## src/rtl/conv_frame_sequencer.sv

```systemverilog
// Paces a raster pixel stream into STB_DIV-spaced kernel strobes, holds coefficients, drains the kernel, tags results.
// Pixel reaches pix_out one cycle after transfer; in_ready waits at saturation for in_valid; results lag LAT strobes + 1 cycle.
module conv_frame_sequencer #(
  parameter int IMG_W   = 8,
  parameter int IMG_H   = 8,
  parameter int STB_DIV = 6,
  parameter int LAT     = 2
) (
  input  logic                     clk,
  input  logic                     rst_n,
  input  logic                     start,
  input  logic                     in_valid,
  input  logic [7:0]               in_data,
  output logic                     in_ready,
  input  logic                     coef_we,
  input  logic [3:0]               coef_addr,
  input  logic [7:0]               coef_data,
  output logic [71:0]              coef_flat,
  output logic [7:0]               pix_out,
  output logic                     pix_stb,
  input  logic [31:0]              z_in,
  output logic                     res_valid,
  output logic [31:0]              res_data,
  output logic [$clog2(IMG_H)-1:0] res_row,
  output logic [$clog2(IMG_W)-1:0] res_col,
  output logic                     busy,
  output logic                     frame_done
);

  localparam int RW = $clog2(IMG_H);
  localparam int CW = $clog2(IMG_W);
  localparam int DW = $clog2(STB_DIV);
  localparam int FW = $clog2(LAT + 1);
  localparam logic [DW-1:0] DIV_MAX  = DW'(STB_DIV - 1);
  localparam logic [CW-1:0] COL_LAST = CW'(IMG_W - 1);
  localparam logic [RW-1:0] ROW_LAST = RW'(IMG_H - 1);
  localparam logic [FW-1:0] FLUSH_N  = FW'(LAT);
  localparam logic [71:0]   COEF_RST = 72'h020102010201020102;

  typedef enum logic [1:0] {IDLE, RUN, FLUSH, DONE} state_t;

  typedef struct packed {
    logic          ok;
    logic [RW-1:0] row;
    logic [CW-1:0] col;
  } tag_t;

  state_t        state_q, state_d;
  logic [DW-1:0] div_q, div_d;
  logic [CW-1:0] col_q, col_d;
  logic [RW-1:0] row_q, row_d;
  logic [FW-1:0] flush_q, flush_d;
  logic [7:0]    pix_q, pix_d;
  logic          stb_q, stb_d;
  tag_t          stb_tag_q, stb_tag_d;
  tag_t          tag_q [LAT];
  tag_t          tag_d [LAT];
  tag_t          pop;
  logic          res_vld_q, res_vld_d;
  logic [31:0]   res_dat_q, res_dat_d;
  logic [RW-1:0] res_row_q, res_row_d;
  logic [CW-1:0] res_col_q, res_col_d;
  logic [71:0]   coef_q, coef_d;
  logic          xfer;

  assign in_ready   = (state_q == RUN) && (div_q == DIV_MAX);
  assign xfer       = in_valid && in_ready;
  assign coef_flat  = coef_q;
  assign pix_out    = pix_q;
  assign pix_stb    = stb_q;
  assign res_valid  = res_vld_q;
  assign res_data   = res_dat_q;
  assign res_row    = res_row_q;
  assign res_col    = res_col_q;
  assign busy       = (state_q != IDLE);
  assign frame_done = (state_q == DONE);

  always_comb begin
    state_d   = state_q;
    div_d     = div_q;
    col_d     = col_q;
    row_d     = row_q;
    flush_d   = flush_q;
    pix_d     = pix_q;
    stb_d     = 1'b0;
    stb_tag_d = stb_tag_q;
    tag_d     = tag_q;
    res_vld_d = 1'b0;
    res_dat_d = res_dat_q;
    res_row_d = res_row_q;
    res_col_d = res_col_q;
    coef_d    = coef_q;
    pop       = tag_q[LAT-1];

    if (div_q != DIV_MAX) begin
      div_d = div_q + DW'(1);
    end

    // The strobe cycle carries the kernel result belonging to the oldest tag.
    if (stb_q) begin
      res_vld_d = pop.ok;
      res_dat_d = z_in;
      res_row_d = pop.row;
      res_col_d = pop.col;
      for (int i = LAT - 1; i > 0; i--) begin
        tag_d[i] = tag_q[i-1];
      end
      tag_d[0] = stb_tag_q;
    end

    case (state_q)
      IDLE: begin
        if (coef_we) begin
          for (int i = 0; i < 9; i++) begin
            if (coef_addr == 4'(i)) begin
              coef_d[8*i +: 8] = coef_data;
            end
          end
        end
        if (start) begin
          state_d   = RUN;
          div_d     = '0;
          col_d     = '0;
          row_d     = '0;
          flush_d   = '0;
          stb_tag_d = '0;
          for (int i = 0; i < LAT; i++) begin
            tag_d[i] = '0;
          end
        end
      end

      RUN: begin
        if (xfer) begin
          pix_d         = in_data;
          stb_d         = 1'b1;
          div_d         = '0;
          stb_tag_d.ok  = (row_q >= RW'(2)) && (col_q >= CW'(2));
          stb_tag_d.row = row_q;
          stb_tag_d.col = col_q;
          if (col_q == COL_LAST) begin
            col_d = '0;
            if (row_q == ROW_LAST) begin
              row_d   = '0;
              state_d = FLUSH;
            end else begin
              row_d = row_q + RW'(1);
            end
          end else begin
            col_d = col_q + CW'(1);
          end
        end
      end

      FLUSH: begin
        // Zero pixels push the last real results out of the kernel pipeline.
        if ((div_q == DIV_MAX) && (flush_q != FLUSH_N)) begin
          pix_d     = 8'd0;
          stb_d     = 1'b1;
          div_d     = '0;
          stb_tag_d = '0;
          flush_d   = flush_q + FW'(1);
        end
        if (stb_q && (flush_q == FLUSH_N)) begin
          state_d = DONE;
        end
      end

      DONE: begin
        state_d = IDLE;
      end

      default: begin
        state_d = IDLE;
      end
    endcase
  end

  always_ff @(posedge clk or negedge rst_n) begin
    if (!rst_n) begin
      state_q   <= IDLE;
      div_q     <= '0;
      col_q     <= '0;
      row_q     <= '0;
      flush_q   <= '0;
      pix_q     <= '0;
      stb_q     <= 1'b0;
      stb_tag_q <= '0;
      tag_q     <= '{default: '0};
      res_vld_q <= 1'b0;
      res_dat_q <= '0;
      res_row_q <= '0;
      res_col_q <= '0;
      coef_q    <= COEF_RST;
    end else begin
      state_q   <= state_d;
      div_q     <= div_d;
      col_q     <= col_d;
      row_q     <= row_d;
      flush_q   <= flush_d;
      pix_q     <= pix_d;
      stb_q     <= stb_d;
      stb_tag_q <= stb_tag_d;
      tag_q     <= tag_d;
      res_vld_q <= res_vld_d;
      res_dat_q <= res_dat_d;
      res_row_q <= res_row_d;
      res_col_q <= res_col_d;
      coef_q    <= coef_d;
    end
  end

endmodule
```

## config.mk

```make
export PLATFORM = asap7
export DESIGN_NAME = conv_frame_sequencer
export DESIGN_NICKNAME = d
export VERILOG_FILES = /design/src/rtl/conv_frame_sequencer.sv
export SDC_FILE = /design/constraint.sdc
export NUM_CORES = 1
export LEC_CHECK = 0
export BUFFER_PORTS_ARGS = -buffer_cell BUFx2_ASAP7_75t_R
export CAP_MARGIN = 10
export CORE_AREA = 1.2 1.2 18.5 18.7
export CORNER = BC
export CTS_CLUSTER_SIZE = 30
export DETAILED_ROUTE_END_ITERATION = 6
export DIE_AREA = 0 0 19.7 19.9
export HOLD_SLACK_MARGIN = 2.0
export SLEW_MARGIN = 5
export SYNTH_ARGS = -nofsm -noshare
export SYNTH_HDL_FRONTEND = slang
export SYNTH_SLANG_ARGS = --single-unit
```

## constraint.sdc

```tcl
# times in ps, capacitances in fF
create_clock -name clk -period 178 [get_ports clk]
set_input_delay 35.6 -clock clk [delete_from_list [all_inputs] [get_ports clk]]
set_output_delay 35.6 -clock clk [all_outputs]
set_load 2 [all_outputs]
```

---- Word-level counts from Yosys, hierarchy flattened ----
Cells that the tools add are included.
storage, ports and cells
  logic and storage cells ................. 121
  register bits after elaboration ......... 154
  input port bits ......................... 57
  output and inout bits ................... 123
operators by class
  eq/ne operators ......................... 23
  order comparisons ....................... 2
  reductions and logical operators ........ 27
  add/subtract/negate cells ............... 4
  muxes and demuxes ....................... 36
operator list
  operator                                                            number
  two-way mux 14 bit                                                  3
  AND reduction 3 bit                                                 12
  two-way mux 3 bit                                                   10
  two-way mux 7 bit                                                   3
  one-hot mux 7 bit (3 select lines)                                  1
  equality test 4 x 3 -> 1 bit (second input constant)                4
  two-way mux 8 bit                                                   2
  one-hot mux 8 bit (2 select lines)                                  1
  two-way mux 2 bit                                                   7
  one-hot mux 3 bit (2 select lines)                                  2
  != test 2 bit (second input constant)                               5
  adder 3 x 1 -> 3 bit (second input constant)                        3
  equality test 3 bit (second input constant)                         3
  one-hot mux 3 bit (3 select lines)                                  1
  equality test 4 x 2 -> 1 bit (second input constant)                2
  one-hot mux 2 bit (4 select lines)                                  1
  AND reduction 4 bit                                                 2
  nonzero test 2 bit                                                  4
  equality test 2 bit (second input constant)                         3
  greater-or-equal comparator 3 x 2 -> 1 bit (second input constant)  2
  logical AND 1 bit                                                   5
  AND reduction 5 bit                                                 1
  equality test 4 x 1 -> 1 bit (second input constant)                1
  equality test 4 bit (second input constant)                         1
  10 further kinds                                                    13

---- Longest topological paths before layout ----
Gate-level depths: netlist (run 1).
  depth in word-level cells ............... 5
  depth in mapped cells ................... 8
  gate-level depth less buffers ........... 5

---- Worst setup path before layout (run 1) ----
Ideal clock, no wire load.
  path type ............................... reg-to-reg
  start point ............................. register state_q[1]
  end point ............................... register row_q[1]
  arrival time ............................ 170.3 ps
  data required time ...................... 163.3 ps
  path slack .............................. -7.1 ps
  library setup time ...................... 14.7 ps
  stages on the path, launching flop included .. 7
  path buffers ............................ 1
  clock period less this slack ............ 185.1 ps
  cells stage by stage .................... DFFASRHQNx1 -> BUFx3 -> INVx1 -> AOI21x1 -> OA211x2 -> AND4x1 -> AO21x1
between the ends
  word-level cells in the longest chain between the ends .. 5
  elaborated cells on any way between the ends .. 10
  those cells by class .................... eq/ne (4); mux (1); reduce/logical (5)
ends and longest elaborated chain
  element                        RTL line  source
  from (decl)                    48        state_t state_q, state_d;
  from (signal assigned)         196       state_q <= state_d;
  equality test 2 x 1 -> 1 bit   66, 111
  logical AND 1 bit              66        assign in_ready = (state_q == RUN) && (div_q == DIV_MAX);
  logical AND 1 bit              67        assign xfer = in_valid && in_ready;
  != test 2 bit (no line)        -
  AND reduction 4 bit (no line)  -
  to (signal assigned)           199       row_q <= row_d;
  to (decl)                      51        logic [RW-1:0] row_q, row_d;
Parallel ways exist; a longest one is shown, timed or not.
A chain may end at the register's enable or synchronous reset.

---- Final worst setup path (run 1) ----
  start point ............................. register state_q[0]
  end point ............................... output in_ready
between the ends
  word-level cells in the longest chain between the ends .. 2
ends and longest elaborated chain
  element                       RTL line  source
  equality test 2 x 1 -> 1 bit  66
  logical AND 1 bit             66
  to (decl)                     14        output logic in_ready,
Every way passes these cells.

==> results.md, run 1 <==
- Initial core utilization: 0.3462
- Num CTS Buffers: 17
- 1st-iter DRT viols: 172
- Antenna-violating nets left: 0
- Clk slew on worst S/H paths: 16 ps
- Most frequent cells in the layout: BUFx2 (237), DFFASRHQNx1 (154), TIEHIx1 (154)
- Leak: 96.42 nW
- Final hold viol count: 0
- Core area: 297.7 µm²
- Worst EP required: 142 ps
- Worst min-delay path category: in -> async
- Post-Layout Inst Area: 150.1 µm²
- Avg WL per Cell: 1.811 µm
- Worst-Margin Slew: 68.23 ps
- Chip height: 19.90 µm
- Dpl cell area: 127.4 µm²
- Logic pwr share: 0.350
- H-tree depth: 4
- Net total in the final layout: 1255
- Path depth of the worst reg2reg path: 8
- Vias: 7894
- Layout cell share with drive strength beyond 1: 0.5087
- DRC Markers: 0
- Synth Warn #: 1
- Mean area per synthesized cell: 0.1505 µm²
- Number of synthesized register bits: 154
- Clock skew: 4.669 ps
- Post-route setup slack: -32.50 ps
- Post-Syn Area: 103.1 µm²
- Site Rows: 64
- First-pass GRT wire length: 3666 µm
- Pre-CTS WS: -4.948 ps
- Total clock sinks: 154
- CTS Root Buffer Type: BUFx4
- CP Max Fanout: 4
- Routability cong.: 0.5387
- CTS tree: done
- Net Sw Power: 1.490 mW
- Number of max-cap violations: 0
- I/O pin cnt: 180
- VDD IR-drop max: 9.600 mV
- Leading area contributor after synthesis: DFFASRHQNx1
- Gr usage total: 0.07397
- Overflow after GRT: 0
- Largest net degree at the start of global routing: 48
- Register area share after synthesis: 0.5664
- Highest metal used: M5
- WL M3: 1136 µm
- Crit Reg-Reg Startpoint: state_q[1]
- Fin. max-slew vios: 0
- Post-Syn Instances: 685
- Final Core Density: 0.5043
- Die width: 19.70 µm
- Final setup viols: 91
- Tot Pwr: 4.618 mW
- Crit start category: flip-flop
- Sequential share of power: 0.389
- Buffers on Ports: 179
- M2 wire length: 947 µm
- Clock group share of total power: 0.261
- Die Area: 392.0 µm²
- Power Density: 30760 nW/µm²
- Bufs on Longest Clock Path: 2
- Pint: 3.127 mW
- Area contributors post-synth: DFFASRHQNx1 (57%), NAND2x1 (8.2%), OA21x2 (8.1%)
- Placed wire-length estimate: 1642 µm
- M4 wire length: 214 µm
- Critical path class: reg -> out
- Failing checks: negative setup slack
- Unrepaired setup endpoints after global routing: true
- Commonest non-fill, non-tap cell in the layout: BUFx2
- Fin crit share: 1.183
- Slew HR: 0.7868
- Achievable Freq: 4751 MHz
- Status: finished, violations left
- Drt pass-1 iters: 4
- Reg2reg end: coef_flat[8]
- Top-area cell type share of the netlist area: 0.5664
- Worst-Skew Late Latency: 64 ps
- Final wirelength: 2425 µm
- Area Growth Syn to Fin: 45.65%
- Worst R2R Setup Slack: -23 ps
- Vias in the first global route: 7116
- CP arrival: 175 ps
- Antenna cell count: 0
- Vias per cell: 5.895
- Endpoint class of the critical path: output port
- Setup TNS: -1129 ps
- Filler cell count: 1555
- Library cells used by synthesis: 31
- Switching Share: 0.3227
- Final worst path period need: 210.5 ps
[area by class of cell]
cell class                 instances  area, µm²  share of cell area
clock buffer                      17      3.368             0.02244
clock inverter                    15      3.018             0.02010
inverter                         147      6.561             0.04371
multi-input combinational        339      36.11              0.2406
sequential                       154      58.38              0.3889
tap                              128      3.732             0.02486
tie                              154      6.736             0.04487
timing repair buffer             385      32.21              0.2145
[synth_stat cells (all sizes together)]
cell type / count
AND3: 3
AND4: 4
OAI22: 6
OAI21: 7
AOI22: 1
AOI21: 4
TIEHI: 1
AND5: 1
OA211: 16
NOR2: 4
AO22: 3
AO221: 1
OR4: 2
AO21: 42
AO32: 10
OR2: 5
OA21: 82
INV: 147
OR3: 13
BUF: 45
OR5: 1
NAND3: 1
DFFASRHQN: 154
AND2: 35
NAND2: 97
[layer usage]
metal | vias up | global-route usage
M7 | - | 0
M6 | 0 | 0
M5 | 0 | 0.02788
M4 | 113 | 0.02688
M3 | 414 | 0.1380
M2 | 4366 | 0.1718
M1 | 3001 | -
[through the flow]
step                      instances  hold slack, ps
after detailed placement       1154           38.15
after global routing           1339           2.682
after CTS                      1303           3.916
after floorplan                 838           9.808
after global placement         1154           37.43
final                          1339           4.131
[critical path: stages, from the launching register on]
cell and delay, ps:
DFFASRHQNx1 44, BUFx3 20, INVx3 9, NAND2x2 11, NOR2x1 10, BUFx3 15
[how the worst max path moves through the flow]
stage                    start       endpoint  cells after the start
CTS                   div_q[0]       in_ready                      4
floorplan           state_q[0]  coef_flat[46]                      8
global placement    state_q[0]   stb_tag_q[3]                      7
global route          div_q[2]       in_ready                      4
detailed placement  state_q[0]   stb_tag_q[4]                      7
finish              state_q[0]       in_ready                      5
[state kept, by name (all words and copies together), names as in the netlist]
| signal | count |
|---|---|
| pop | 7 |
| flush_q | 2 |
| state_q | 2 |
| pix_out | 8 |
| col_q | 3 |
| row_q | 3 |
| res_col | 3 |
| res_valid | 1 |
| div_q | 3 |
| res_row | 3 |
| stb_tag_q | 7 |
| res_data | 32 |
| tag_q | 7 |
| coef_flat | 72 |
| pix_stb | 1 |
[logic make-up (layout without fill, tap and decap cells)]
kind of cell / after synthesis / in the layout / share of synthesized area
AOI/OAI and AO/OA: 172 / 173 / 0.1739
buffers and inverters: 192 / 564 / 0.1149
DFF: 154 / 154 / 0.5664
other: 1 / 154 / 0.0004244
and+or+nand+nor: 166 / 166 / 0.1444
[power by group through the flow]
stage | combinational (mW) | clock, mW | sequential (mW)
5_1_grt | 1.70 | 1.26 | 1.81
6_report | 1.62 | 1.20 | 1.80
3_5_place_dp | 1.47 | 0 | 1.83
4_1_cts | 1.58 | 1.22 | 1.80
2_1_floorplan | 1.02 | 0 | 1.84
3_3_place_gp | 1.46 | 0 | 1.83
[timing repair]
item / in CTS / in global routing
endpoints found under the hold margin: 118 / 0
setup buffers: 25 / 33
setup endpoints to repair: 98 / 126
pin swaps: 16 / 24
resized for setup: 20 / 82
hold buffers: 91 / 0
gates cloned: 1 / 5
Note: power is estimated with default switching activity, not from simulation.
==> run 2: changes to the inputs <==
- BUFFER_PORTS_ARGS: -buffer_cell BUFx2_ASAP7_75t_R -> -buffer_cell BUFx4_ASAP7_75t_R
==> results.md, run 2 (synthesis results as in run 1) <==
- CTS tree: done
- CP arrival: 178 ps (+3 ps)
- Overflow after GRT: 0 (unchanged)
- Unrepaired setup endpoints after global routing: true
- Die Area: 392.0 µm² (unchanged)
- Clock skew: 6.166 ps (+1.497 ps)
- Number of flip-flops in the largest register: 72 (unchanged)
- Leak: 108.2 nW (+12%)
- WHS Path Cells: 4
- Final setup viols: 87 (-4.4%)
- Achievable Freq: 4691 MHz (-1.2%)
- Die width: 19.70 µm (unchanged)
- Site Rows: 64 (unchanged)
- Post-route setup slack: -35.16 ps (-2.659 ps)
- Crit-path slowest cell: DFFASRHQNx1
- Worst-Skew Late Latency: 65 ps (about the same)
- Buffers on Ports: 179 (unchanged)
- Crit path cell chain: BUFx3 > OR3x1 > NOR2x1 > BUFx4f
- Placed wire-length estimate: 1660 µm (+1.1%)
- Placed cell count: 1151 (-0.26%)
- Initial core utilization: 0.3462 (unchanged)
- Vias in the first global route: 7159 (+0.60%)
- DRC Markers: 0 (unchanged)
- Critical path class: reg -> out
- Setup crit start: div_q[0]
- Final wirelength: 2495 µm (+2.9%)
- I/O pin cnt: 180 (unchanged)
- Net total in the final layout: 1286 (+2.5%)
- Setup TNS: -1225 ps (-96.07 ps)
- Antenna-violating nets left: 0 (unchanged)
- Final worst path period need: 213.2 ps (+2.659 ps)
- Worst min-delay path category: in -> reg
- Worst R2R Setup Slack: -25 ps (-2 ps)
- Vias per cell: 5.902 (+0.11%)
- Num CTS Buffers: 17 (unchanged)
- Area Growth Syn to Fin: 52.70%
- Avg WL per Cell: 1.821 µm (+0.56%)
- H-tree depth: 4 (unchanged)
- Post-Layout Inst Area: 157.4 µm² (+4.8%)
- Reg2reg end: coef_flat[16]
- Hold endpoint: row_q[0]
- First-pass GRT wire length: 3699 µm (+0.90%)
- Most frequent cells in the layout: DFFASRHQNx1 (154), TIEHIx1 (154), INVx1 (141)
- Routability cong.: 0.5250 (-2.5%)
- Crit path buf inv count: 2 (-1)
- Total clock sinks: 154 (unchanged)
- Number of max-cap violations: 0 (unchanged)
- Worst EP required: 142 ps (about the same)
- Fin. max-slew vios: 0 (unchanged)
- Clk slew on worst S/H paths: 13 ps (-3 ps)
- CP Max Fanout: 3 (-1)
- Slew HR: 0.7278 (-0.05898)
- Non-Filler Instances: 1370 (+2.3%)
- 1st-iter DRT viols: 188 (+9.3%)
- Final hold viol count: 0 (unchanged)
- Failing checks: negative setup slack
- Drt pass-1 iters: 4 (unchanged)
- VDD IR-drop max: 9.281 mV (-3.3%)
- Worst-Margin Slew: 87.11 ps (+18.87 ps)
- Tot Pwr: 4.784 mW (+3.6%)
- Vias: 8086 (+2.4%)
- Largest net degree at the start of global routing: 48 (unchanged)
- Bufs on Longest Clock Path: 2 (unchanged)
- Largest stage delay on the critical path: 44 ps (about the same)
- Power Density: 30400 nW/µm² (-1.2%)
- Worst Min Path Start: start
- Crit path max-delay family: flip-flops
- Crit start category: flip-flop
- Fin crit share: 1.198 (+0.01494)
- Path depth of the worst reg2reg path: 7 (-1)
- Dpl cell area: 132.5 µm² (+4.0%)
- Gr usage total: 0.07463 (+0.0006652)
- Layout cell share with drive strength beyond 1: 0.5298 (+0.02112)
- Status: finished, violations left
- Pre-CTS WS: -6.880 ps (-1.931 ps)
- CTS Root Buffer Type: BUFx4
- Core area: 297.7 µm² (unchanged)
- Crit Reg-Reg Startpoint: state_q[1]
- Antenna cell count: 0 (unchanged)
- Endpoint class of the critical path: output port
- Chip height: 19.90 µm (unchanged)
-- run 2: cell types whose count changed in the layout (fill, tap and decap cells not counted), moves of 2 or more --
cell / before / now
CKINVDCx5p33: 5 / 1
NAND2x1: 48 / 37
BUFx4f: 0 / 38
INVx5: 3 / 6
CKINVDCx6p67: 2 / 0
BUFx3: 116 / 114
BUFx8: 0 / 3
BUFx2: 237 / 96
BUFx4: 1 / 140
NAND2x2: 49 / 60
-- run 2: layout make-up --
class                   instances  area (µm²)
tie cells                     154       6.736
fillers                      1554       140.3
flip-flops and latches        154       58.38
clock buffers                  21       3.966
multi-input cells             339       36.86
repair buffers                416       39.89
clock inverters                11       1.254
inverters                     147       6.561
well taps                     128       3.732
-- run 2: worst register-to-register path: cells and delay by family, from the launching register on --
family | cells | stage delay, ps
DFF | 1 | 46
AOI/OAI and AO/OA | 1 | 17
buffers and inverters | 2 | 39
and+or+nand+nor | 4 | 84
-- run 2: per-stage QoR --
stage	util	hold WS [ps]
global placement	0.4451	36.92
detailed placement	0.4451	37.62
floorplan	-	9.808
finish	0.5287	8.308
CTS	0.4967	7.890
global route	0.5287	5.831
-- run 2: power breakdown --
group | leakage, nW | switching (mW) | internal, mW | total, mW
Clock | 4.52 | 0.552 | 0.657 | 1.21
Sequential | 18.8 | 0.140 | 1.66 | 1.80
Combinational | 84.9 | 0.752 | 1.02 | 1.78
-- run 2: repair_timing --
| item | CTS | global route |
|---|---|---|
| endpoints found under the setup margin | 113 | 147 |
| hold endpoints to repair | 136 | 0 |
| gates cloned | 1 | 9 |
| gates resized for setup | 23 | 101 |
| hold buffers | 92 | 0 |
| pin swaps | 6 | 27 |
| setup buffers | 31 | 56 |
-- run 2: how the worst max path moves through the flow --
stage / to / slack (ps) / cells past startpoint
2_1_floorplan: coef_flat[46] / -6 / 8
3_3_place_gp: state_q[0] / -6 / 6
3_5_place_dp: state_q[0] / -7 / 6
4_1_cts: in_ready / -37 / 4
5_1_grt: in_ready / -43 / 4
6_report: in_ready / -35 / 4
-- run 2: metal layers --
layer  GRT usage  up-vias  part of all wire  wire [µm]
M6             0        0                 0          0
M2        0.1675     4462              0.38        936
M5       0.02117        0             0.042        106
M4       0.02857      112             0.099        246
M1             -     3063                 -          -
M7             0        -                 0          0
M3        0.1481      449              0.48       1207
==> run 3: changes to the inputs <==
- SKIP_LAST_GASP: unset -> 1
==> results.md, run 3 (synthesis results as in run 1) <==
- Status: finished, violations left
- Failing checks: negative setup slack
- Overflow after GRT: 0 (unchanged)
- DRC Markers: 0 (unchanged)
- Fin crit share: 1.197 (about the same)
- Bufs on Longest Clock Path: 2 (unchanged)
- Worst R2R Setup Slack: -25 ps (about the same)
- Final hold viol count: 0 (unchanged)
- Crit Reg-Reg Startpoint: state_q[1]
- Clk slew on worst S/H paths: 13 ps (about the same)
- Endpoint class of the critical path: output port
- Leak: 109.0 nW (+0.71%)
- Most frequent cells in the layout: DFFASRHQNx1 (154), TIEHIx1 (154), BUFx4 (150)
- Initial core utilization: 0.3462 (unchanged)
- I/O pin cnt: 180 (unchanged)
- Worst-Margin Slew: 87.50 ps (+0.3963 ps)
- Routability cong.: 0.5250 (unchanged)
- Total clock sinks: 154 (unchanged)
- Achievable Freq: 4692 MHz (about the same)
- Number of flip-flops in the largest register: 72 (unchanged)
- Drt pass-1 iters: 4 (unchanged)
- Final setup viols: 99 (+14%)
- Vias per cell: 5.902 (about the same)
- 1st-iter DRT viols: 195 (+3.7%)
- Critical path class: reg -> out
- Setup crit start: div_q[0]
- Slew HR: 0.7266 (-0.001239)
- Final wirelength: 2511 µm (+0.64%)
- CP arrival: 178 ps (about the same)
- Final worst path period need: 213.1 ps (-0.01050 ps)
- Crit path cell chain: BUFx3 > OR3x1 > NOR2x1 > BUFx4f
- H-tree depth: 4 (unchanged)
- Path depth of the worst reg2reg path: 7 (unchanged)
- VDD IR-drop max: 9.274 mV (about the same)
- Worst-Skew Late Latency: 65 ps (about the same)
- Avg WL per Cell: 1.832 µm (+0.57%)
- Crit path max-delay family: flip-flops
- Site Rows: 64 (unchanged)
- Largest stage delay on the critical path: 44 ps (about the same)
- Number of cells on the critical path: 4 (unchanged)
- Post-route setup slack: -35.15 ps (+0.01050 ps)
- Placed wire-length estimate: 1660 µm (unchanged)
- Area Growth Syn to Fin: 53.16%
- Net total in the final layout: 1287 (+0.078%)
- Die width: 19.70 µm (unchanged)
- CP Max Fanout: 3 (unchanged)
- CP endpoint: in_ready
- Worst min-delay path category: in -> reg
- Crit-path slowest cell: DFFASRHQNx1
- Crit start category: flip-flop
- Gr usage total: 0.07463 (unchanged)
- CTS tree: done
- Pre-CTS WS: -6.880 ps (unchanged)
- Die Area: 392.0 µm² (unchanged)
- Num CTS Buffers: 17 (unchanged)
- First-pass GRT wire length: 3699 µm (unchanged)
- Buffers on Ports: 179 (unchanged)
- Layout cell share with drive strength beyond 1: 0.5382 (+0.008423)
- Largest net degree at the start of global routing: 48 (unchanged)
- Crit path buf inv count: 2 (unchanged)
- Unrepaired setup endpoints after global routing: true
- CTS Root Buffer Type: BUFx4
- Antenna-violating nets left: 0 (unchanged)
- Number of max-cap violations: 0 (unchanged)
- Worst EP required: 142 ps (about the same)
- Reg2reg end: coef_flat[19]
- Core area: 297.7 µm² (unchanged)
- Final Core Density: 0.5303 (+0.001616)
- Antenna cell count: 0 (unchanged)
- Vias in the first global route: 7171 (+0.17%)
- Vias: 8091 (+0.062%)
- Fin. max-slew vios: 0 (unchanged)
- Chip height: 19.90 µm (unchanged)
- Clock skew: 5.955 ps (-0.2114 ps)
- Power Density: 30330 nW/µm² (-0.22%)
## run 3: area by class of cell
class,instances,area [µm²]
flip-flops and latches,154,58.38
clock buffers,21,3.966
well taps,128,3.732
repair buffers,416,39.75
multi-input cells,340,37.49
fillers,1552,139.8
inverters,147,6.561
clock inverters,11,1.254
tie cells,154,6.736
## run 3: worst min-delay path, delay by kind of cell
kind / cells / cell delay [ps]
buffers and inverters: 2 / 27
AO/OA/AOI/OAI: 2 / 21
## run 3: what timing repair did
action                     CTS  global route
resized for setup           22           102
pin swaps                    5            21
hold buffers                92             0
gates cloned                 1            10
setup buffers               31            56
setup endpoints to repair  113           147
hold endpoints to repair   136             0
## run 3: where the power goes
| part | internal (mW) | switching (mW) |
|---|---|---|
| Sequential | 1.66 | 0.140 |
| Combinational | 1.02 | 0.752 |
| Clock | 0.657 | 0.554 |
| Total | 3.34 | 1.45 |
## run 3: stage by stage
step	TNS, ps	hold WS, ps	power, mW	area [µm²]	std cells
2_1_floorplan	-83.64	9.808	2.861	110.6	838
3_3_place_gp	-127.9	36.92	3.442	132.5	1151
3_5_place_dp	-231.2	37.62	3.454	132.5	1151
4_1_cts	-636.4	7.890	4.749	147.8	1306
5_1_grt	-1806	5.831	4.942	157.9	1371
6_report	-1245	8.196	4.788	157.9	1371
## run 3: how the worst min path moves through the flow
stage	startpoint	endpoint	depth (start not counted)
final	start	row_q[0]	4
after global routing	start	row_q[0]	4
after global placement	pop[6]	res_valid	1
after floorplan	rst_n	coef_flat[17]	0
after CTS	start	row_q[0]	4
after detailed placement	pop[6]	res_valid	1
## run 3: routing by layer
layer / routed length, µm / vias up / GRT usage
M1: - / 3066 / -
M2: 955 / 4478 / 0.1673
M3: 1213 / 437 / 0.1482
M4: 236 / 110 / 0.02857
M5: 107 / 0 / 0.02138
M6: 0 / 0 / 0
M7: 0 / - / 0
